This run uses the IHP SG13G2 PDK with a modified .lib file. The gates' delay, capacitance and power values were changed, so the results differ from those of the original IHP SG13G2. The other PDK files (.lef, .gds, wire RC) are unchanged.

## config.mk

```make
export PLATFORM = ihp-sg13g2
export DESIGN_NAME = pipe_stage_skid_flat
export DESIGN_NICKNAME = d
export VERILOG_FILES = /design/src/rtl/pipe_stage_skid_if.sv /design/src/rtl/pipe_stage_skid.sv /design/src/flat_wrapper.sv
export SDC_FILE = /design/constraint.sdc
export NUM_CORES = 1
export LEC_CHECK = 0
export CAP_MARGIN = 10
export CORE_MARGIN = 20
export CORE_UTILIZATION = 62
export DETAILED_ROUTE_END_ITERATION = 8
export DONT_BUFFER_PORTS = 1
export LIB_FILES = /design/modified/sg13g2_stdcell_typ_1p20V_25C.lib
export PLACE_DENSITY = 0.81
export SETUP_SLACK_MARGIN = 0.02
export SLEW_MARGIN = 20
export SYNTH_ARGS = -nofsm -noshare
export SYNTH_HDL_FRONTEND = slang
export SYNTH_SLANG_ARGS = --single-unit
```

## constraint.sdc

```tcl
create_clock -name clk -period 1.15 [get_ports clk]
set_input_delay 0.115 -clock clk [delete_from_list [all_inputs] [get_ports clk]]
set_output_delay 0.115 -clock clk [all_outputs]
set_load 0.02 [all_outputs]
```

## src/rtl/pipe_stage_skid_if.sv

```systemverilog
// Handshake and status bundle for pipe_stage_skid; the slave modport is the stage's view.
interface pipe_stage_skid_if #(
    parameter int INSTR_W = 8,
    parameter int DATA_W  = 8,
    parameter int REG_AW  = 3,
    parameter int CNT_W   = 16
);
    logic               flush;
    logic               in_valid;
    logic               in_ready;
    logic [INSTR_W-1:0] in_instr;
    logic               in_regwrite;
    logic               in_loadimm;
    logic [DATA_W-1:0]  in_alures;
    logic [DATA_W-1:0]  in_immdata;
    logic [REG_AW-1:0]  in_writereg;
    logic               out_valid;
    logic               out_ready;
    logic [INSTR_W-1:0] out_instr;
    logic               out_regwrite;
    logic               out_loadimm;
    logic [DATA_W-1:0]  out_alures;
    logic [DATA_W-1:0]  out_immdata;
    logic [REG_AW-1:0]  out_writereg;
    logic [1:0]         occupancy;
    logic [CNT_W-1:0]   stall_cnt;
    logic [CNT_W-1:0]   flush_cnt;

    modport slave (
        input  flush, in_valid, in_instr, in_regwrite, in_loadimm, in_alures,
               in_immdata, in_writereg, out_ready,
        output in_ready, out_valid, out_instr, out_regwrite, out_loadimm,
               out_alures, out_immdata, out_writereg, occupancy, stall_cnt, flush_cnt
    );

    modport master (
        output flush, in_valid, in_instr, in_regwrite, in_loadimm, in_alures,
               in_immdata, in_writereg, out_ready,
        input  in_ready, out_valid, out_instr, out_regwrite, out_loadimm,
               out_alures, out_immdata, out_writereg, occupancy, stall_cnt, flush_cnt
    );
endinterface

```

## src/rtl/pipe_stage_skid.sv

```systemverilog
// 2-entry skid-buffered pipeline stage (main + skid register), all outputs registered.
// Optional stall/flush performance counters enabled by PIPE_STAGE_PERF_EN.
module pipe_stage_skid #(
    parameter int INSTR_W = 8,
    parameter int DATA_W  = 8,
    parameter int REG_AW  = 3,
    parameter int CNT_W   = 16
) (
    input  logic              clk,
    input  logic              rst,
    pipe_stage_skid_if.slave  bus
);

    typedef enum logic [1:0] {EMPTY = 2'd0, HALF = 2'd1, FULL = 2'd2} state_e;

    typedef struct packed {
        logic [INSTR_W-1:0] instr;
        logic               regwrite;
        logic               loadimm;
        logic [DATA_W-1:0]  alures;
        logic [DATA_W-1:0]  immdata;
        logic [REG_AW-1:0]  writereg;
    } entry_t;

    state_e state_q, state_d;
    entry_t main_q, main_d, skid_q, skid_d, in_e;
    logic   in_rdy, out_vld, accept, emit;

    assign in_e = '{instr:    bus.in_instr,
                    regwrite: bus.in_regwrite,
                    loadimm:  bus.in_loadimm,
                    alures:   bus.in_alures,
                    immdata:  bus.in_immdata,
                    writereg: bus.in_writereg};

    // Handshake decoded from registered state only: no combinational in->out path.
    assign in_rdy  = (state_q != FULL);
    assign out_vld = (state_q != EMPTY);
    assign accept  = bus.in_valid & in_rdy;
    assign emit    = out_vld & bus.out_ready;

    always_ff @(posedge clk or negedge rst) begin
        if (!rst) begin
            state_q <= EMPTY;
            main_q  <= '0;
            skid_q  <= '0;
        end else begin
            state_q <= state_d;
            main_q  <= main_d;
            skid_q  <= skid_d;
        end
    end

    always_comb begin
        state_d = state_q;
        main_d  = main_q;
        skid_d  = skid_q;
        if (bus.flush) begin
            state_d = EMPTY;
            main_d  = '0;
            skid_d  = '0;
        end else begin
            unique case (state_q)
                EMPTY: begin
                    if (accept) begin
                        state_d = HALF;
                        main_d  = in_e;
                    end
                end
                HALF: begin
                    if (accept && emit) begin
                        main_d = in_e;
                    end else if (accept) begin
                        state_d = FULL;
                        skid_d  = in_e;
                    end else if (emit) begin
                        // Clearing keeps regwrite/loadimm low whenever out_valid is low.
                        state_d = EMPTY;
                        main_d  = '0;
                    end
                end
                FULL: begin
                    if (emit) begin
                        state_d = HALF;
                        main_d  = skid_q;
                        skid_d  = '0;
                    end
                end
                default: begin
                    state_d = EMPTY;
                    main_d  = '0;
                    skid_d  = '0;
                end
            endcase
        end
    end

    assign bus.in_ready     = in_rdy;
    assign bus.out_valid    = out_vld;
    assign bus.out_instr    = main_q.instr;
    assign bus.out_regwrite = main_q.regwrite;
    assign bus.out_loadimm  = main_q.loadimm;
    assign bus.out_alures   = main_q.alures;
    assign bus.out_immdata  = main_q.immdata;
    assign bus.out_writereg = main_q.writereg;
    assign bus.occupancy    = 2'(state_q);

`ifdef PIPE_STAGE_PERF_EN
    logic [CNT_W-1:0] stall_q, flush_q;

    // Both counters saturate at all-ones.
    always_ff @(posedge clk or negedge rst) begin
        if (!rst) begin
            stall_q <= '0;
            flush_q <= '0;
        end else begin
            if (out_vld && !bus.out_ready && !bus.flush && (stall_q != '1))
                stall_q <= stall_q + 1'b1;
            if (bus.flush && (flush_q != '1))
                flush_q <= flush_q + 1'b1;
        end
    end

    assign bus.stall_cnt = stall_q;
    assign bus.flush_cnt = flush_q;
`else
    assign bus.stall_cnt = '0;
    assign bus.flush_cnt = '0;
`endif

endmodule

```

## src/flat_wrapper.sv

```systemverilog
// flat-port wrapper written by rule: the top's interface ports become plain ports
module pipe_stage_skid_flat 
#(
    parameter int INSTR_W = 8,
    parameter int DATA_W  = 8,
    parameter int REG_AW  = 3,
    parameter int CNT_W   = 16
)
  (clk, rst, bus_flush, bus_in_valid, bus_in_instr, bus_in_regwrite, bus_in_loadimm, bus_in_alures, bus_in_immdata, bus_in_writereg, bus_out_ready, bus_in_ready, bus_out_valid, bus_out_instr, bus_out_regwrite, bus_out_loadimm, bus_out_alures, bus_out_immdata, bus_out_writereg, bus_occupancy, bus_stall_cnt, bus_flush_cnt);
  pipe_stage_skid_if #(.INSTR_W(INSTR_W), .DATA_W(DATA_W), .REG_AW(REG_AW), .CNT_W(CNT_W)) bus_i ();
  input  logic clk;
  input  logic rst;
  input wire logic [$bits(bus_i.flush)-1:0] bus_flush;
  input wire logic [$bits(bus_i.in_valid)-1:0] bus_in_valid;
  input wire logic [$bits(bus_i.in_instr)-1:0] bus_in_instr;
  input wire logic [$bits(bus_i.in_regwrite)-1:0] bus_in_regwrite;
  input wire logic [$bits(bus_i.in_loadimm)-1:0] bus_in_loadimm;
  input wire logic [$bits(bus_i.in_alures)-1:0] bus_in_alures;
  input wire logic [$bits(bus_i.in_immdata)-1:0] bus_in_immdata;
  input wire logic [$bits(bus_i.in_writereg)-1:0] bus_in_writereg;
  input wire logic [$bits(bus_i.out_ready)-1:0] bus_out_ready;
  output wire logic [$bits(bus_i.in_ready)-1:0] bus_in_ready;
  output wire logic [$bits(bus_i.out_valid)-1:0] bus_out_valid;
  output wire logic [$bits(bus_i.out_instr)-1:0] bus_out_instr;
  output wire logic [$bits(bus_i.out_regwrite)-1:0] bus_out_regwrite;
  output wire logic [$bits(bus_i.out_loadimm)-1:0] bus_out_loadimm;
  output wire logic [$bits(bus_i.out_alures)-1:0] bus_out_alures;
  output wire logic [$bits(bus_i.out_immdata)-1:0] bus_out_immdata;
  output wire logic [$bits(bus_i.out_writereg)-1:0] bus_out_writereg;
  output wire logic [$bits(bus_i.occupancy)-1:0] bus_occupancy;
  output wire logic [$bits(bus_i.stall_cnt)-1:0] bus_stall_cnt;
  output wire logic [$bits(bus_i.flush_cnt)-1:0] bus_flush_cnt;
  assign bus_i.flush = bus_flush;
  assign bus_i.in_valid = bus_in_valid;
  assign bus_i.in_instr = bus_in_instr;
  assign bus_i.in_regwrite = bus_in_regwrite;
  assign bus_i.in_loadimm = bus_in_loadimm;
  assign bus_i.in_alures = bus_in_alures;
  assign bus_i.in_immdata = bus_in_immdata;
  assign bus_i.in_writereg = bus_in_writereg;
  assign bus_i.out_ready = bus_out_ready;
  assign bus_in_ready = bus_i.in_ready;
  assign bus_out_valid = bus_i.out_valid;
  assign bus_out_instr = bus_i.out_instr;
  assign bus_out_regwrite = bus_i.out_regwrite;
  assign bus_out_loadimm = bus_i.out_loadimm;
  assign bus_out_alures = bus_i.out_alures;
  assign bus_out_immdata = bus_i.out_immdata;
  assign bus_out_writereg = bus_i.out_writereg;
  assign bus_occupancy = bus_i.occupancy;
  assign bus_stall_cnt = bus_i.stall_cnt;
  assign bus_flush_cnt = bus_i.flush_cnt;
  pipe_stage_skid #(.INSTR_W(INSTR_W), .DATA_W(DATA_W), .REG_AW(REG_AW), .CNT_W(CNT_W)) u_core (.clk(clk), .rst(rst), .bus(bus_i));
endmodule
```

## ihp-sg13g2_excerpts/config.mk

```make
# Some lines of ihp-sg13g2/config.mk
# The design's config.mk overrides what is set with ?=.
export DONT_USE_CELLS += \
sg13g2_lgcp_1 \
sg13g2_sighold \
sg13g2_slgcp_1 \
sg13g2_dfrbp_2
export MIN_ROUTING_LAYER    ?= Metal2
export MAX_ROUTING_LAYER    ?= Metal5
```

## ihp-sg13g2_excerpts/tech.lef

```lef
# Some lines of ihp-sg13g2/lef/sg13g2_tech.lef
LAYER Metal1
  TYPE ROUTING ;
  DIRECTION HORIZONTAL ;
  PITCH 0.42 ;
  WIDTH 0.16 ;
END Metal1
LAYER Metal2
  TYPE ROUTING ;
  DIRECTION VERTICAL ;
  PITCH 0.48 ;
  WIDTH 0.20 ;
END Metal2
LAYER Metal3
  TYPE ROUTING ;
  DIRECTION HORIZONTAL ;
  PITCH 0.42 ;
  WIDTH 0.20 ;
END Metal3
LAYER Metal4
  TYPE ROUTING ;
  DIRECTION VERTICAL ;
  PITCH 0.48 ;
  WIDTH 0.20 ;
END Metal4
LAYER Metal5
  TYPE ROUTING ;
  DIRECTION HORIZONTAL ;
  PITCH 0.42 ;
  WIDTH 0.20 ;
END Metal5
# Some lines of ihp-sg13g2/lef/sg13g2_stdcell.lef
SITE CoreSite
  CLASS CORE ;
  SIZE 0.48 BY 3.78 ;
END CoreSite
```

## ihp-sg13g2_excerpts/setRC.tcl

```tcl
# Some lines of ihp-sg13g2/setRC.tcl
# kohm/um and pF/um, for estimates until the routed wires are extracted.
set_layer_rc -layer Metal2 -resistance 2.53519E-03 -capacitance 1.69121E-04
set_layer_rc -layer Metal3 -resistance 1.54329E-03 -capacitance 1.82832E-04
set_layer_rc -layer Metal4 -resistance 6.31424E-04 -capacitance 1.66454E-04
set_layer_rc -layer Metal5 -resistance 6.84051E-04 -capacitance 8.57431E-05
set_wire_rc -signal -resistance 2.07259E-03 -capacitance 1.73072E-04
set_wire_rc -clock -resistance 2.48603E-03 -capacitance 1.44812E-04
```

## ihp-sg13g2_excerpts/modified/cells.lib

```liberty
/* modified .lib (not the original values) */
/* Excerpt of the modified library that the flow read. Cells: for some kinds of gate, the type with
   the most total area after synthesis of the first run. It also covers part of the worst setup path
   after layout of the first run. Delay tables are given for some arcs of that path, cut to the rows
   and columns near its slews and loads. Of an arc's conditions, only those that set its delay on
   the path are kept. Further tables are examples, with their first few index points only. Other
   cells, attributes and tables are omitted. */
/* /design/modified/sg13g2_stdcell_typ_1p20V_25C.lib (modified) */
library (sg13g2_stdcell_typ_1p20V_25C) {
  delay_model : table_lookup;
  capacitive_load_unit (1,pf);
  leakage_power_unit : "1pW";
  time_unit : "1ns";
  voltage_unit : "1V";
  input_threshold_pct_fall : 50;
  input_threshold_pct_rise : 50;
  nom_voltage : 1.2;
  output_threshold_pct_fall : 50;
  output_threshold_pct_rise : 50;
  slew_lower_threshold_pct_fall : 20;
  slew_lower_threshold_pct_rise : 20;
  slew_upper_threshold_pct_fall : 80;
  slew_upper_threshold_pct_rise : 80;
  power_lut_template (POWER_7x7ds1) {
    variable_1 : input_transition_time;
    variable_2 : total_output_net_capacitance;
  }
  lu_table_template (TIMING_DELAY_7x7ds1) {
    variable_1 : input_net_transition;
    variable_2 : total_output_net_capacitance;
  }
  power_lut_template (passive_POWER_7x1ds1) {
    variable_1 : input_transition_time;
  }
  cell (sg13g2_a21oi_1) {
    area : 9.072;
    cell_leakage_power : 42.3565;
    pin (Y) {
      direction : "output";
      function : "!((A1*A2)+B1)";
      timing () {
        related_pin : "A1";
        timing_sense : negative_unate;
        timing_type : combinational;
        cell_rise (TIMING_DELAY_7x7ds1) {
          index_1 ("0.0186, 0.0966, 0.174");
          index_2 ("0.001, 0.0234, 0.039");
          values ( \
            "0.0398737, 0.151898, 0.228426", \
            "0.0617506, 0.179488, 0.256376", \
            "0.0737261, 0.202684, 0.280551" \
          );
        }
      }
    }
    pin (A1) {
      direction : "input";
      capacitance : 0.00343587;
      rise_capacitance : 0.00340395;
      fall_capacitance : 0.00346779;
    }
    pin (A2) {
      direction : "input";
      capacitance : 0.00347642;
      rise_capacitance : 0.00352923;
      fall_capacitance : 0.0034236;
    }
    pin (B1) {
      direction : "input";
      capacitance : 0.00328125;
      rise_capacitance : 0.00336163;
      fall_capacitance : 0.00320088;
    }
  }
  cell (sg13g2_and2_1) {
    area : 9.072;
    cell_leakage_power : 94.9509;
    pin (X) {
      direction : "output";
      function : "(A*B)";
      timing () {
        related_pin : "A";
        timing_sense : positive_unate;
        timing_type : combinational;
        cell_rise (TIMING_DELAY_7x7ds1) {
          index_1 ("0.0186, 0.0966, 0.174");
          index_2 ("0.001, 0.0234, 0.039");
          values ( \
            "0.0643086, 0.13103, 0.173421", \
            "0.0955326, 0.163198, 0.205516", \
            "0.116023, 0.184489, 0.227027" \
          );
        }
      }
    }
    pin (A) {
      direction : "input";
      capacitance : 0.00277139;
      rise_capacitance : 0.00277336;
      fall_capacitance : 0.00276941;
    }
    pin (B) {
      direction : "input";
      capacitance : 0.00276437;
      rise_capacitance : 0.00282256;
      fall_capacitance : 0.00270619;
    }
  }
  cell (sg13g2_buf_1) {
    area : 7.2576;
    cell_leakage_power : 59.5712;
    pin (X) {
      direction : "output";
      function : "A";
    }
    pin (A) {
      direction : "input";
      capacitance : 0.00224076;
      rise_capacitance : 0.0022698;
      fall_capacitance : 0.00221171;
    }
  }
  cell (sg13g2_buf_4) {
    area : 14.5152;
    pin (X) {
      direction : "output";
      function : "A";
      timing () {
        related_pin : "A";
        timing_sense : positive_unate;
        timing_type : combinational;
        cell_rise (TIMING_DELAY_7x7ds1) {
          index_1 ("0.0186, 0.0966");
          index_2 ("0.001, 0.0936");
          values ( \
            "0.0673196, 0.139148", \
            "0.106934, 0.179886" \
          );
        }
      }
    }
    pin (A) {
      direction : "input";
      capacitance : 0.00366513;
      rise_capacitance : 0.00382061;
      fall_capacitance : 0.00350966;
    }
  }
  cell (sg13g2_dfrbpq_1) {
    area : 48.9888;
    cell_leakage_power : 229.732;
    pin (Q) {
      direction : "output";
      function : "IQ";
      timing () {
        related_pin : "CLK";
        timing_sense : non_unate;
        timing_type : rising_edge;
        cell_fall (TIMING_DELAY_7x7ds1) {
          index_1 ("0.0186, 0.0966, 0.174");
          index_2 ("0.0234, 0.039");
          values ( \
            "0.190297, 0.221795", \
            "0.224636, 0.256259", \
            "0.247617, 0.279205" \
          );
        }
      }
    }
    pin (CLK) {
      direction : "input";
      capacitance : 0.00373907;
      rise_capacitance : 0.00400862;
      fall_capacitance : 0.00342459;
      internal_power () {
        rise_power (passive_POWER_7x1ds1) {
          index_1 ("0.0186, 0.0966, 0.174");
          values ( \
            "0.0164597, 0.0158841, 0.0159235" \
          );
        }
      }
    }
    pin (D) {
      direction : "input";
      capacitance : 0.00191649;
      rise_capacitance : 0.00190287;
      fall_capacitance : 0.00193012;
    }
    pin (RESET_B) {
      direction : "input";
      capacitance : 0.00686699;
      rise_capacitance : 0.0068804;
      fall_capacitance : 0.00685581;
    }
    ff (IQ,IQN) {
      clear : "RESET_B'";
      clocked_on : "CLK";
      next_state : "D";
    }
  }
  cell (sg13g2_inv_1) {
    area : 5.4432;
    cell_leakage_power : 34.6518;
    pin (Y) {
      direction : "output";
      function : "!(A)";
      timing () {
        related_pin : "A";
        timing_sense : negative_unate;
        timing_type : combinational;
        cell_rise (TIMING_DELAY_7x7ds1) {
          index_1 ("0.0186, 0.0966");
          index_2 ("0.001, 0.0234, 0.039");
          values ( \
            "0.0178913, 0.0738603, 0.111479", \
            "0.0346551, 0.11082, 0.149938" \
          );
        }
      }
    }
    pin (A) {
      direction : "input";
      capacitance : 0.00309685;
      rise_capacitance : 0.00315274;
      fall_capacitance : 0.00304097;
    }
  }
  cell (sg13g2_mux2_1) {
    area : 18.144;
    cell_leakage_power : 88.682;
    pin (X) {
      direction : "output";
      function : "(!S*A0)+(S*A1)";
      timing () {
        related_pin : "S";
        timing_sense : negative_unate;
        timing_type : combinational;
        when : "(A0 * !A1)";
        cell_fall (TIMING_DELAY_7x7ds1) {
          index_1 ("0.0186, 0.0966");
          index_2 ("0.001, 0.0234");
          values ( \
            "0.112272, 0.165794", \
            "0.139314, 0.192778" \
          );
        }
      }
      internal_power () {
        related_pin : "S";
        rise_power (POWER_7x7ds1) {
          index_1 ("0.0186, 0.0966");
          index_2 ("0.001, 0.0234, 0.039");
          values ( \
            "0.00853216, 0.00888993, 0.00891578", \
            "0.0084463, 0.00878593, 0.00884082" \
          );
        }
      }
    }
    pin (A0) {
      direction : "input";
      capacitance : 0.00255811;
      rise_capacitance : 0.00259717;
      fall_capacitance : 0.00251903;
    }
    pin (A1) {
      direction : "input";
      capacitance : 0.00265384;
      rise_capacitance : 0.00269275;
      fall_capacitance : 0.00261493;
    }
    pin (S) {
      direction : "input";
      capacitance : 0.00464629;
      rise_capacitance : 0.00468886;
      fall_capacitance : 0.00460371;
    }
  }
  cell (sg13g2_nand3b_1) {
    area : 12.7008;
    cell_leakage_power : 91.4763;
    pin (Y) {
      direction : "output";
      function : "!(!A_N*B*C)";
      timing () {
        related_pin : "A_N";
        timing_sense : positive_unate;
        timing_type : combinational;
        cell_rise (TIMING_DELAY_7x7ds1) {
          index_1 ("0.0186, 0.0966");
          index_2 ("0.001, 0.0234");
          values ( \
            "0.0724784, 0.15774", \
            "0.116618, 0.202715" \
          );
        }
      }
      internal_power () {
        related_pin : "C";
        rise_power (POWER_7x7ds1) {
          index_1 ("0.0186, 0.0966");
          index_2 ("0.001, 0.0234, 0.039");
          values ( \
            "0.00234641, 0.00236274, 0.00232854", \
            "0.00215026, 0.0022631, 0.0022467" \
          );
        }
      }
    }
    pin (A_N) {
      direction : "input";
      capacitance : 0.0028671;
      rise_capacitance : 0.00290575;
      fall_capacitance : 0.00282844;
    }
    pin (B) {
      direction : "input";
      capacitance : 0.00383529;
      rise_capacitance : 0.00397164;
      fall_capacitance : 0.00369892;
    }
    pin (C) {
      direction : "input";
      capacitance : 0.00385689;
      rise_capacitance : 0.00401338;
      fall_capacitance : 0.0037004;
    }
  }
  cell (sg13g2_nor2b_2) {
    area : 12.7008;
    cell_leakage_power : 131.419;
    pin (Y) {
      direction : "output";
      function : "!(A+!B_N)";
      timing () {
        related_pin : "B_N";
        timing_sense : positive_unate;
        timing_type : combinational;
        cell_rise (TIMING_DELAY_7x7ds1) {
          index_1 ("0.0186, 0.0966, 0.174");
          index_2 ("0.001, 0.0468");
          values ( \
            "0.080914, 0.220401", \
            "0.120082, 0.259691", \
            "0.146085, 0.286511" \
          );
        }
      }
    }
    pin (A) {
      direction : "input";
      capacitance : 0.00544478;
      rise_capacitance : 0.00559486;
      fall_capacitance : 0.00529472;
    }
    pin (B_N) {
      direction : "input";
      capacitance : 0.00257325;
      rise_capacitance : 0.00261602;
      fall_capacitance : 0.00253048;
    }
  }
  cell (sg13g2_o21ai_1) {
    area : 9.072;
    cell_leakage_power : 58.2544;
    pin (Y) {
      direction : "output";
      function : "!((A1+A2)*B1)";
      timing () {
        related_pin : "B1";
        timing_sense : negative_unate;
        timing_type : combinational;
        when : "(!A1 * A2)";
        cell_rise (TIMING_DELAY_7x7ds1) {
          index_1 ("0.0186, 0.0966");
          index_2 ("0.001, 0.0234");
          values ( \
            "0.0311914, 0.123597", \
            "0.0594905, 0.175235" \
          );
        }
      }
    }
    pin (A1) {
      direction : "input";
      capacitance : 0.00364127;
      rise_capacitance : 0.00374131;
      fall_capacitance : 0.00354123;
    }
    pin (A2) {
      direction : "input";
      capacitance : 0.00360785;
      rise_capacitance : 0.00380974;
      fall_capacitance : 0.00340595;
    }
    pin (B1) {
      direction : "input";
      capacitance : 0.0034664;
      rise_capacitance : 0.00356359;
      fall_capacitance : 0.00336921;
    }
  }
  cell (sg13g2_or2_1) {
    area : 9.072;
    cell_leakage_power : 63.1923;
    pin (X) {
      direction : "output";
      function : "(A+B)";
      timing () {
        related_pin : "A";
        timing_sense : positive_unate;
        timing_type : combinational;
        cell_fall (TIMING_DELAY_7x7ds1) {
          index_1 ("0.0966, 0.174");
          index_2 ("0.001, 0.0234");
          values ( \
            "0.170923, 0.262581", \
            "0.199633, 0.293647" \
          );
        }
      }
    }
    pin (A) {
      direction : "input";
      capacitance : 0.00348094;
      rise_capacitance : 0.00346761;
      fall_capacitance : 0.00349425;
    }
    pin (B) {
      direction : "input";
      capacitance : 0.00323894;
      rise_capacitance : 0.00331203;
      fall_capacitance : 0.00316583;
    }
  }
  cell (sg13g2_tielo) {
    area : 7.2576;
    cell_leakage_power : 29.5025;
    pin (L_LO) {
      direction : "output";
      function : "0";
    }
  }
}
```

# results with the modified .lib
; ---- Cells and area after synthesis of the first run, for the excerpt's cell types
[synth_cells_by_type]
columns = cell_type, n, total_area_um2
row1 = dfrbpq_1, 60, 2939.3
row2 = mux2_1, 58, 1052.4
row3 = nand3b_1, 29, 368.3
row4 = o21ai_1, 33, 299.4
row5 = and2_1, 31, 281.2
row6 = buf_1, 36, 261.3
row7 = inv_1, 31, 168.7
row8 = nor2b_2, 4, 50.8
row9 = buf_4, 2, 29.0
row10 = a21oi_1, 2, 18.1
row11 = or2_1, 2, 18.1
row12 = tielo, 1, 7.3
row13 = types not in the excerpt (5), 23, 273.9
row14 = total, 312, 5767.9

; ---- Worst setup path after layout of the first run, arc by arc
; Loads are pin plus wire capacitance. Wire resistance can move a delay away from a plain table lookup.
[layout_path_start]
kind = register -> register
launch_clk_at_ns = 0.3050
[layout_arcs]
columns = cell_type, arc, edges, wire_delay_in_ns, in_slew_ns, output_load_pF, arc_delay_ns, out_arrival_ns
row1 = dfrbpq_1, CLK to Q, rise to fall, 0.0000, 0.0290, 0.0349, 0.2177, 0.5227
row2 = or2_1, A to X, fall to fall, 0.0009, 0.1023, 0.0059, 0.1930, 0.7166
row3 = o21ai_1, B1 to Y, fall to rise, 0.0001, 0.0502, 0.0042, 0.0571, 0.7738
row4 = nor2b_2, B_N to Y, rise to rise, 0.0000, 0.0937, 0.0105, 0.1474, 0.9212
row5 = buf_2, A to X, rise to rise, 0.0000, 0.0621, 0.0210, 0.1023, 1.0236
row6 = buf_4, A to X, rise to rise, 0.0004, 0.0509, 0.0557, 0.1258, 1.1497
row7 = mux2_1, S to X, rise to fall, 0.0013, 0.0670, 0.0037, 0.1355, 1.2865
[layout_capture]
t_arrival_ns = 1.2865
required_ns = 1.3535
path_slack_ns = 0.0670

# results with the modified .lib
==> results of run 1 <==
==> critical path: cells and delay by family, from the launching register on <==
kind	cells	cell delay, ns
simple gates	2	0.34
mux	1	0.14
flops	1	0.22
compound gates	1	0.06
buf+inv	2	0.23
==> metal layers <==
layer / vias to the layer above / wire length, µm / global-route usage
Metal3: 42 / 4715 / 0.1288
Metal4: 3 / 152 / 0
Metal1: 1150 / - / -
Metal2: 1007 / 6133 / 0.2198
Metal5: - / 13 / 0
==> cells by family after synthesis <==
family	Yosys count	share of synthesized area
AND/OR/NAND/NOR	75	0.1372
AO/OA/AOI/OAI	36	0.05693
other	1	0.001258
flip-flops	60	0.5096
buffers and inverters	82	0.1126
multiplexers	58	0.1824
==> cell usage after synthesis (all sizes together) <==
cell type,number
nand3b,29
inv,31
nor2b,8
nor2,5
o21ai,33
buf,51
a21oi,2
or2,2
mux2,58
and2,31
dfrbpq,60
tielo,1
a22oi,1
==> sequential cells by signal (all words and copies together) (netlist names) <==
register / flops
u_core.bus.out_writereg: 3
u_core.bus.out_instr: 8
u_core.bus.occupancy: 2
u_core.bus.out_loadimm: 1
u_core.skid_q: 29
u_core.bus.out_regwrite: 1
u_core.bus.out_alures: 8
u_core.bus.out_immdata: 8
==> area by class of cell <==
type / instances / area [µm²]
inverters: 31 / 168.7
repair buffers: 68 / 890.9
tie cells: 32 / 232.2
multi-input cells: 169 / 2172
flip-flops and latches: 60 / 2941
clock buffers: 21 / 450.0
fillers: 326 / 1854
==> metrics by stage <==
| stage | worst slack (ns) | total power, µW |
|---|---|---|
| after global routing | 0.01197 | 6985 |
| after floorplan | 0.1349 | 5019 |
| after global placement | 0.09565 | 5060 |
| after detailed placement | 0.03956 | 5073 |
| final | 0.06703 | 6832 |
| after CTS | 0.03191 | 6836 |
==> layout by cell type, fill, tap and decap left out <==
cell	instances
buf_4	9
dfrbpq_2	1
nor2_1	5
nand3b_1	29
inv_1	31
nor2b_1	4
dfrbpq_1	59
nor2b_2	4
or2_1	2
o21ai_1	33
buf_8	20
tielo	32
buf_1	21
mux2_1	58
and2_1	31
a21oi_1	2
dlygate4sd3_1	32
buf_2	7
a22oi_1	1
==> worst min path at each step <==
stage                    from                       end  slack [ns]
floorplan                 rst   u_core.bus.occupancy[0]        0.20
global placement    bus_flush   u_core.bus.occupancy[0]        0.19
detailed placement  bus_flush   u_core.bus.occupancy[0]        0.19
CTS                       rst         u_core.skid_q[16]       -0.09
global route              rst  u_core.bus.out_alures[5]       -0.11
finish                    rst         u_core.skid_q[16]       -0.10
==> timing repair <==
| action | CTS | global route |
|---|---|---|
| hold endpoints to repair | 91 | 52 |
| endpoints found under the setup margin | 0 | 44 |
| resized for setup | 0 | 6 |
| setup buffers | 0 | 5 |
==> power by group through the flow <==
stage,combinational [µW],clock [µW],sequential [µW]
floorplan,379,0,4640
global placement,394,0,4670
detailed placement,404,0,4670
CTS,469,1730,4630
global route,524,1820,4640
finish,487,1720,4630
==> out/results.tsv, run 1 <==
metric	value	unit
grt_overflow	0	
wl	11020	µm
ys_ff_latch	60	
final_net_count	413	
synth_top_area_frac	0.5096	
syn_area	0.005768	mm²
finClkSkew	0.005388	ns
synthCells	312	
rrSetupSlack	0.07	ns
cts_tree	built	
p_sw_frac	0.1459	
drt-pass1-iter-count	4	
p_per_area	996.7	mW/mm²
clock.fmax	923.4	MHz
arrival	1.29	ns
die_area	0.01862	mm²
peakVddDrop	21.63	mV
drive_gt1_frac	0.1076	
area_delta_synth_final	18.84	%
relSlewSlack	0.9296	
p_leak	0.08724	µW
htree_num_levels	4	
drtAntennaViolNets	0	
reg2reg_depth	6	
cp_slowest_cell	dfrbpq_1	
core	0.008709	mm²
wl_per_cell	28.91	µm
place_congestion	0.5387	
drt_iter0_drc	146	
drc	0	
clock_latency	0.31	ns
numCtsBuffers	17	
critPathKind	flip-flop to flip-flop	
taps	0	
grt_max_degree	61	
dpl.hpwl	7737	µm
fin_crit	1.083	ns
yosysUniqueCellTypes	17	
port_buffers	0	
finalCritPeriodShare	0.9417	
fp.dieW	136.5	µm
crit_start	u_core.bus.occupancy[0]	
synth.area.top_cells	dfrbpq_1 (51%), mux2_1 (18%), nand3b_1 (6.4%)	
syn_avg_cell_area	18.49	µm²
start_util	0.6623	
grt_antenna_before_repair	0	
grt_usage	0.08446	
outcome	finished with violations	
die_h	136.5	µm
holdWs	-0.1005	ns
clkPwrFrac	0.252	
holdCritPathClass	input port to asynchronous set/reset pin	
ctsRootBufferMaster	buf_4	
p_int	5835	µW
clkTransAtPathRegs	0.03	ns
path_max_fanout	8	
finalSetupViolCount	0	
end_kind	flip-flop	
clock_path_buffers	2	
ys.warnings.count	1	
combPwrFrac	0.071	
grt_pass1_vias	2362	
design_area	0.006855	mm²
r2r-end	u_core.skid_q[8]	
slew_viol_final	0	
placedCellCount	323	
grt_pass1_wl	16710	µm
cts_sinks	60	
worst_pin_slew	0.1765	ns
vias_per_cell	5.780	
crit_chain	or2_1 -> o21ai_1 -> nor2b_2 -> buf_2 -> buf_4 -> mux2_1	
p_switching	996.5	µW
seqPwrFrac	0.677	
place_area	0.005824	mm²
ctsHoldBuffers	32	
required	1.35	ns
r2r-start	u_core.bus.occupancy[0]	
fanout_violations	1	
crit_path_max_incr_delay	0.22	ns
fin_util	0.7871	
fin_cells	381	
num_rows	24	
via_count	2202	
rsz0062_at_grt	false	
setup_tns	0	ns
start_kind	flip-flop	
violations	negative hold slack, max-fanout violations	
hold_violations	60	
critical_path.endpoint	u_core.skid_q[8]	
synth_top_cell_by_area	dfrbpq_1	
yosysSeqAreaShare	0.5096	
ios	99	
diodes	0	
cap_violations	0	
(Power assumes the default switching activity.)
==> run 2, diff against run 1 <==
Settings changed: ABC_AREA set to 1, CORE_UTILIZATION 62 to 63, PLACE_DENSITY 0.81 to 0.82.
Clock period 1.15 ns to 1 ns, I/O delays scaled along.
# results with the modified .lib
==> out/results.tsv, run 2 <==
metric	value	unit	change
top_register	u_core.skid_q		
fin_crit	1.119	ns	+0.03638 ns
area_delta_synth_final	31.51	%	
drc	0		unchanged
cp_slowest_cell	dfrbpq_2		
ys.warnings.count	1		unchanged
relSlewSlack	0.8895		-0.04008
ys_top_cells_by_count	nor2_1 (139), inv_1 (124), a21oi_1 (63), dfrbpq_1 (60), buf_1 (43)		
crit_chain	inv_4 -> nor3_2 -> inv_2 -> buf_2 -> a21oi_2 -> nor2_2 -> buf_2 -> buf_8 -> buf_8 -> nor2_2 -> a21oi_1 -> inv_1		
grt_util_metal4	0.003357		+0.003357
largest_register_ffs	29		unchanged
wl_per_cell	26.91	µm	-6.9%
path_max_fanout	8		unchanged
drtAntennaViolNets	0		unchanged
crit_path_max_incr_delay	0.20	ns	-0.02 ns
htree_num_levels	4		unchanged
grt.busiest_layer	Metal2		
diodes	0		unchanged
grt_usage	0.09294		+0.008486
via_count	3470		+58%
worst-path-buf-inv	7		+5
start_kind	flip-flop		
ys.flop_type	dfrbpq_1		
cts_tree	built		
end_kind	flip-flop		
place_congestion	0.5479		+1.7%
finalWorstSetupSlack	-0.1193	ns	-0.1864 ns
peakVddDrop	9.497	mV	-56%
layout_common_cells	inv_1 (117), nor2_1 (85), nor2_2 (67)		
numCtsBuffers	17		unchanged
metal3_usage	0.1350		+0.006171
syn_avg_cell_area	12.44	µm²	-33%
vias_per_cell	5.812		+0.57%
final_net_count	619		+50%
clock_path_buffers	2		unchanged
finalPower	9448	µW	+38%
clock.fmax	893.4	MHz	-3.3%
ctsHoldBuffers	32		unchanged
core	0.009344	mm²	+7.3%
violations	negative hold slack, max-fanout violations, negative setup slack		
place_area	0.006399	mm²	+9.9%
critPathKind	flip-flop to flip-flop		
fp.dieW	139.3	µm	+2.1%
finClkSkew	0.005896	ns	+0.0005072 ns
grt_pass1_wl	20280	µm	+21%
rsz0062_at_grt	true		
cap_violations	0		unchanged
synthCells	500		+60%
grt_max_degree	61		unchanged
crit_family	buffers and inverters		
required	1.21	ns	-0.14 ns
cts_sinks	60		unchanged
outcome	finished with violations		
p_per_area	1155	mW/mm²	+16%
taps	0		unchanged
holdCritPathClass	input port to asynchronous set/reset pin		
synth_top_area_frac	0.4727		-0.03688
arrival	1.33	ns	+0.04 ns
syn_area	0.006218	mm²	+7.8%
yosysSeqAreaShare	0.4727		-0.03688
die_h	139.3	µm	+2.1%
die_area	0.01942	mm²	+4.3%
gr-usage-metal2	0.2481		+0.02834
synth_most_common_cell	nor2_1		
yosysUniqueCellTypes	19		+2
ios	99		unchanged
finalCritPeriodShare	1.119		+0.1776
fanout_violations	1		unchanged
grt_overflow	0		unchanged
worst_pin_slew	0.2770	ns	+0.1005 ns
wl	16060	µm	+46%
finalSetupViolCount	60		+60
num_rows	25		+4.2%
p_leak	0.08189	µW	-6.1%
grt_pass1_vias	3178		+35%
port_buffers	0		unchanged
synth_top_cell_by_area	dfrbpq_1		
drive_gt1_frac	0.2647		+0.1570
start_util	0.6654		+0.003145
synth.area.top_cells	dfrbpq_1 (47%), nor2_1 (16%), inv_1 (11%)		
hold_violations	60		unchanged
ys_ff_latch	60		unchanged
drt_iter0_drc	354		+140%
grt_antenna_before_repair	0		unchanged
holdWs	-0.1204	ns	-0.01988 ns
slew_viol_final	0		unchanged
final_common_cell	inv_1		
design_area	0.008178	mm²	+19%
ctsRootBufferMaster	buf_4		
clock_latency	0.31	ns	about the same
clkTransAtPathRegs	0.03	ns	about the same
dpl.hpwl	8915	µm	+15%
drt-pass1-iter-count	4		unchanged
run 2: cell types whose count changed after synthesis, moves of 30 or more:
cell     change
a21oi_1     +61
nor2_1     +134
nor3_1      +30
o21ai_1     -33
mux2_1      -58
inv_1       +93
and2_1      -31
run 2: repair_timing:
item                                    CTS  global route
gates resized for setup                  34            98
pin swaps                                 3             6
hold endpoints to repair                119            60
setup buffers                            10            11
endpoints found under the setup margin   56            60
run 2: logic make-up after synthesis:
| group | after synthesis | synth area share |
|---|---|---|
| simple gates | 191 | 0.2434 |
| buf+inv | 183 | 0.1868 |
| compound gates | 65 | 0.09600 |
| flops | 60 | 0.4727 |
| other cells | 1 | 0.001167 |
run 2: final timing paths:
kind                                              start                 endpoint  slack (ns)  cells after the start
worst max register to register  u_core.bus.occupancy[0]        u_core.skid_q[15]       -0.12                     12
worst max-delay path            u_core.bus.occupancy[0]        u_core.skid_q[15]       -0.12                     12
max in group asynchronous                           rst         u_core.skid_q[8]        1.06                      0
worst min register to register         u_core.skid_q[9]         u_core.skid_q[9]        0.32                      4
worst min-delay path                                rst         u_core.skid_q[5]       -0.12                      0
min in group clk                          bus_out_ready  u_core.bus.occupancy[0]        0.07                      3
run 2: layer usage:
| metal | wire [µm] | vias to the layer above | share of wire |
|---|---|---|---|
| Metal1 | - | 1638 | - |
| Metal2 | 7987 | 1587 | 0.50 |
| Metal5 | 4 | - | 0.00025 |
| Metal3 | 6341 | 243 | 0.39 |
| Metal4 | 1731 | 2 | 0.11 |
run 2: area by class of cell:
class / count / area (µm²)
Clock buffer: 31 / 522.5
Inverter: 125 / 698.5
Sequential cell: 60 / 2943
Tie cell: 32 / 232.2
Multi-Input combinational cell: 256 / 2382
Timing Repair Buffer: 93 / 1399
Fill cell: 253 / 1167
run 2: per-stage QoR:
stage / instances / util / setup TNS [ns] / setup WS, ns
floorplan: 531 / - / 0 / 0.03040
detailed placement: 517 / 0.6849 / -1.912 / -0.07937
finish: 597 / 0.8751 / -4.264 / -0.1193
global placement: 517 / 0.6849 / -0.2810 / -0.02483
global route: 597 / 0.8751 / -6.682 / -0.1509
CTS: 590 / 0.8169 / -0.3239 / -0.02070
run 2: worst reg2reg max path, stage by stage (launching register included):
cell and delay, ns:
dfrbpq_2 0.20, inv_4 0.03, nor3_2 0.10, inv_2 0.07, buf_2 0.08, a21oi_2 0.07, nor2_2 0.06, buf_2 0.09
buf_8 0.08, buf_8 0.08, nor2_2 0.06, a21oi_1 0.04, inv_1 0.04
run 2: where the power goes:
| group | total [µW] | switching [µW] | internal, µW |
|---|---|---|---|
| combinational | 1400 | 764 | 634 |
| clock | 2180 | 865 | 1310 |
| sequential | 5870 | 302 | 5570 |
| total | 9450 | 1930 | 7520 |
==> run 3, diff against run 2 <==
--- a/config.mk
+++ b/config.mk
@@ -15,3 +15,3 @@
 export PLACE_DENSITY = 0.82
-export SETUP_SLACK_MARGIN = 0.02
+export SETUP_SLACK_MARGIN = 0.2
 export SLEW_MARGIN = 20
==> constraint.sdc (replaced) <==
create_clock -name clk -period 1 [get_ports clk]
set_input_delay 0.2 -clock clk [delete_from_list [all_inputs] [get_ports clk]]
set_output_delay 0.2 -clock clk [all_outputs]
set_load 0.02 [all_outputs]
# results with the modified .lib
==> out/results.tsv, run 3 (synthesized netlist as in run 2, its figures left out) <==
metric	value	unit	change
outcome	finished with violations		
violations	negative hold slack, max-fanout violations, negative setup slack		
crit_start	u_core.bus.occupancy[0]		
diodes	0		unchanged
grt_overflow	0		unchanged
numCtsBuffers	17		unchanged
grt_pass1_wl	23680	µm	+17%
finClkSkew	0.006378	ns	+0.0004824 ns
grt_antenna_before_repair	0		unchanged
clock.fmax	815.0	MHz	-8.8%
relSlewSlack	0.9091		+0.01958
slew_viol_final	0		unchanged
required	1.21	ns	about the same
start_kind	flip-flop		
grt_pass1_vias	3370		+6.0%
fin_util	0.9318		+0.05670
r2r-end	u_core.bus.occupancy[0]		
worst_pin_slew	0.2279	ns	-0.04909 ns
combPwrFrac	0.181		+0.033
cap_violations	0		unchanged
die_area	0.01942	mm²	unchanged
metal2Wirelength	9267	µm	+16%
wl_per_cell	35.36	µm	+31%
critical_path.endpoint	u_core.bus.occupancy[0]		
area_delta_synth_final	40.04	%	
cts_tree	built		
dp_slack	-0.04709	ns	+0.03228 ns
holdWs	-0.02580	ns	+0.09457 ns
grt_usage	0.1099		+0.01699
taps	0		unchanged
arrival	1.43	ns	+0.10 ns
finalCritPeriodShare	1.227		+0.1077
hold_violations	17		-72%
p_int	7747	µW	+3.1%
critPathKind	flip-flop to flip-flop		
grt_max_degree	60		-1.6%
dr_wl_metal3	8226	µm	+30%
rrSetupSlack	-0.23	ns	-0.11 ns
port_buffers	0		unchanged
metal4_length	3201	µm	+85%
seqPwrFrac	0.591		-0.031
rsz0062_at_grt	true		
die_h	139.3	µm	unchanged
cts_sinks	60		unchanged
finalWorstSetupSlack	-0.2270	ns	-0.1077 ns
setup_tns	-6.741	ns	-2.476 ns
htree_num_levels	4		unchanged
holdCritPathClass	input port to asynchronous set/reset pin		
clock_path_buffers	2		unchanged
finalSetupViolCount	62		+3.3%
final_net_count	608		-1.8%
clkPwrFrac	0.228		-0.002
drt-pass1-iter-count	4		unchanged
p_switching	2227	µW	+15%
end_kind	flip-flop		
placedCellCount	518		+0.19%
fp.dieW	139.3	µm	unchanged
peakVddDrop	8.346	mV	-12%
drtAntennaViolNets	0		unchanged
wl	20760	µm	+29%
top_register	u_core.skid_q		
p_sw_frac	0.2233		+0.01894
ios	99		unchanged
clock_latency	0.32	ns	about the same
core	0.009344	mm²	unchanged
layout_common_cells	inv_1 (112), nor2_2 (101), dfrbpq_1 (58)		
num_rows	25		unchanged
via_count	3859		+11%
drt_iter0_drc	427		+21%
dpl.hpwl	8888	µm	-0.30%
drc	0		unchanged
final_common_cell	inv_1		
reg2reg_depth	11		-1
start_util	0.6654		unchanged
fin_crit	1.227	ns	+0.1077 ns
path_max_fanout	4		-4
r2r-start	u_core.bus.occupancy[0]		
fanout_violations	1		unchanged
fin_cells	587		-1.7%
largest_register_ffs	29		unchanged
place_congestion	0.5386		-1.7%
p_per_area	1145	mW/mm²	-0.85%
p_leak	0.07994	µW	-2.4%
ctsRootBufferMaster	buf_4		
drive_gt1_frac	0.4055		+0.1408
clkTransAtPathRegs	0.03	ns	about the same
vias_per_cell	6.574		+13%
-- run 3: how the worst min path moves through the flow --
stage	start	to	slack, ns	cells after the start
floorplan	rst	u_core.bus.out_alures[0]	0.29	0
global placement	u_core.skid_q[24]	u_core.skid_q[24]	0.30	4
detailed placement	u_core.skid_q[4]	u_core.skid_q[4]	0.30	4
CTS	rst	u_core.bus.out_alures[5]	0.008	0
global route	rst	u_core.bus.out_immdata[5]	-0.02	0
finish	rst	u_core.skid_q[7]	-0.03	0
-- run 3: final cells by class --
| type | instances | area (µm²) |
|---|---|---|
| Fill cell | 155 | 636.9 |
| Tie cell | 32 | 232.2 |
| Timing Repair Buffer | 82 | 1647 |
| Sequential cell | 60 | 2943 |
| Inverter | 125 | 707.6 |
| Multi-Input combinational cell | 256 | 2647 |
| Clock buffer | 32 | 529.8 |
-- run 3: power by group through the flow --
stage               Combinational (µW)  Sequential (µW)  Clock [µW]
CTS                               1350             5870        2170
global route                      1880             5920        2350
detailed placement                 884             5900           0
finish                            1800             5890        2280
global placement                   855             5900           0
floorplan                          731             5840           0
-- run 3: timing repair --
action	CTS	global route
endpoints found under the hold margin	2	0
hold buffers	1	0
pin swaps	17	30
resized for setup	140	93
setup buffers	23	13
endpoints found under the setup margin	64	64
-- run 3: routing by layer --
metal | share of wire | GRT usage | up-vias
Metal2 | 0.45 | 0.2769 | 1846
Metal1 | - | - | 1624
Metal5 | 0.0030 | 0 | -
Metal4 | 0.15 | 0.02326 | 14
Metal3 | 0.40 | 0.1576 | 375
-- run 3: per-stage QoR --
step / hold WS, ns / instance area, µm² / power (µW)
final: -0.02580 / 8707 / 9974
after global routing: -0.01522 / 8707 / 10150
after CTS: 0.008262 / 7996 / 9382
after detailed placement: 0.3026 / 6452 / 6785
after global placement: 0.2991 / 6452 / 6751
after floorplan: 0.2883 / 6537 / 6570
-- run 3: worst max-delay path, stage by stage (launching register included) --
cell and delay, ns:
dfrbpq_2 0.21, inv_4 0.03, nor3_2 0.12, buf_1 0.10, buf_1 0.06, buf_1 0.07
buf_1 0.09, buf_1 0.09, nand2b_1 0.12, a21oi_1 0.09, nor2b_1 0.06, a21oi_1 0.07
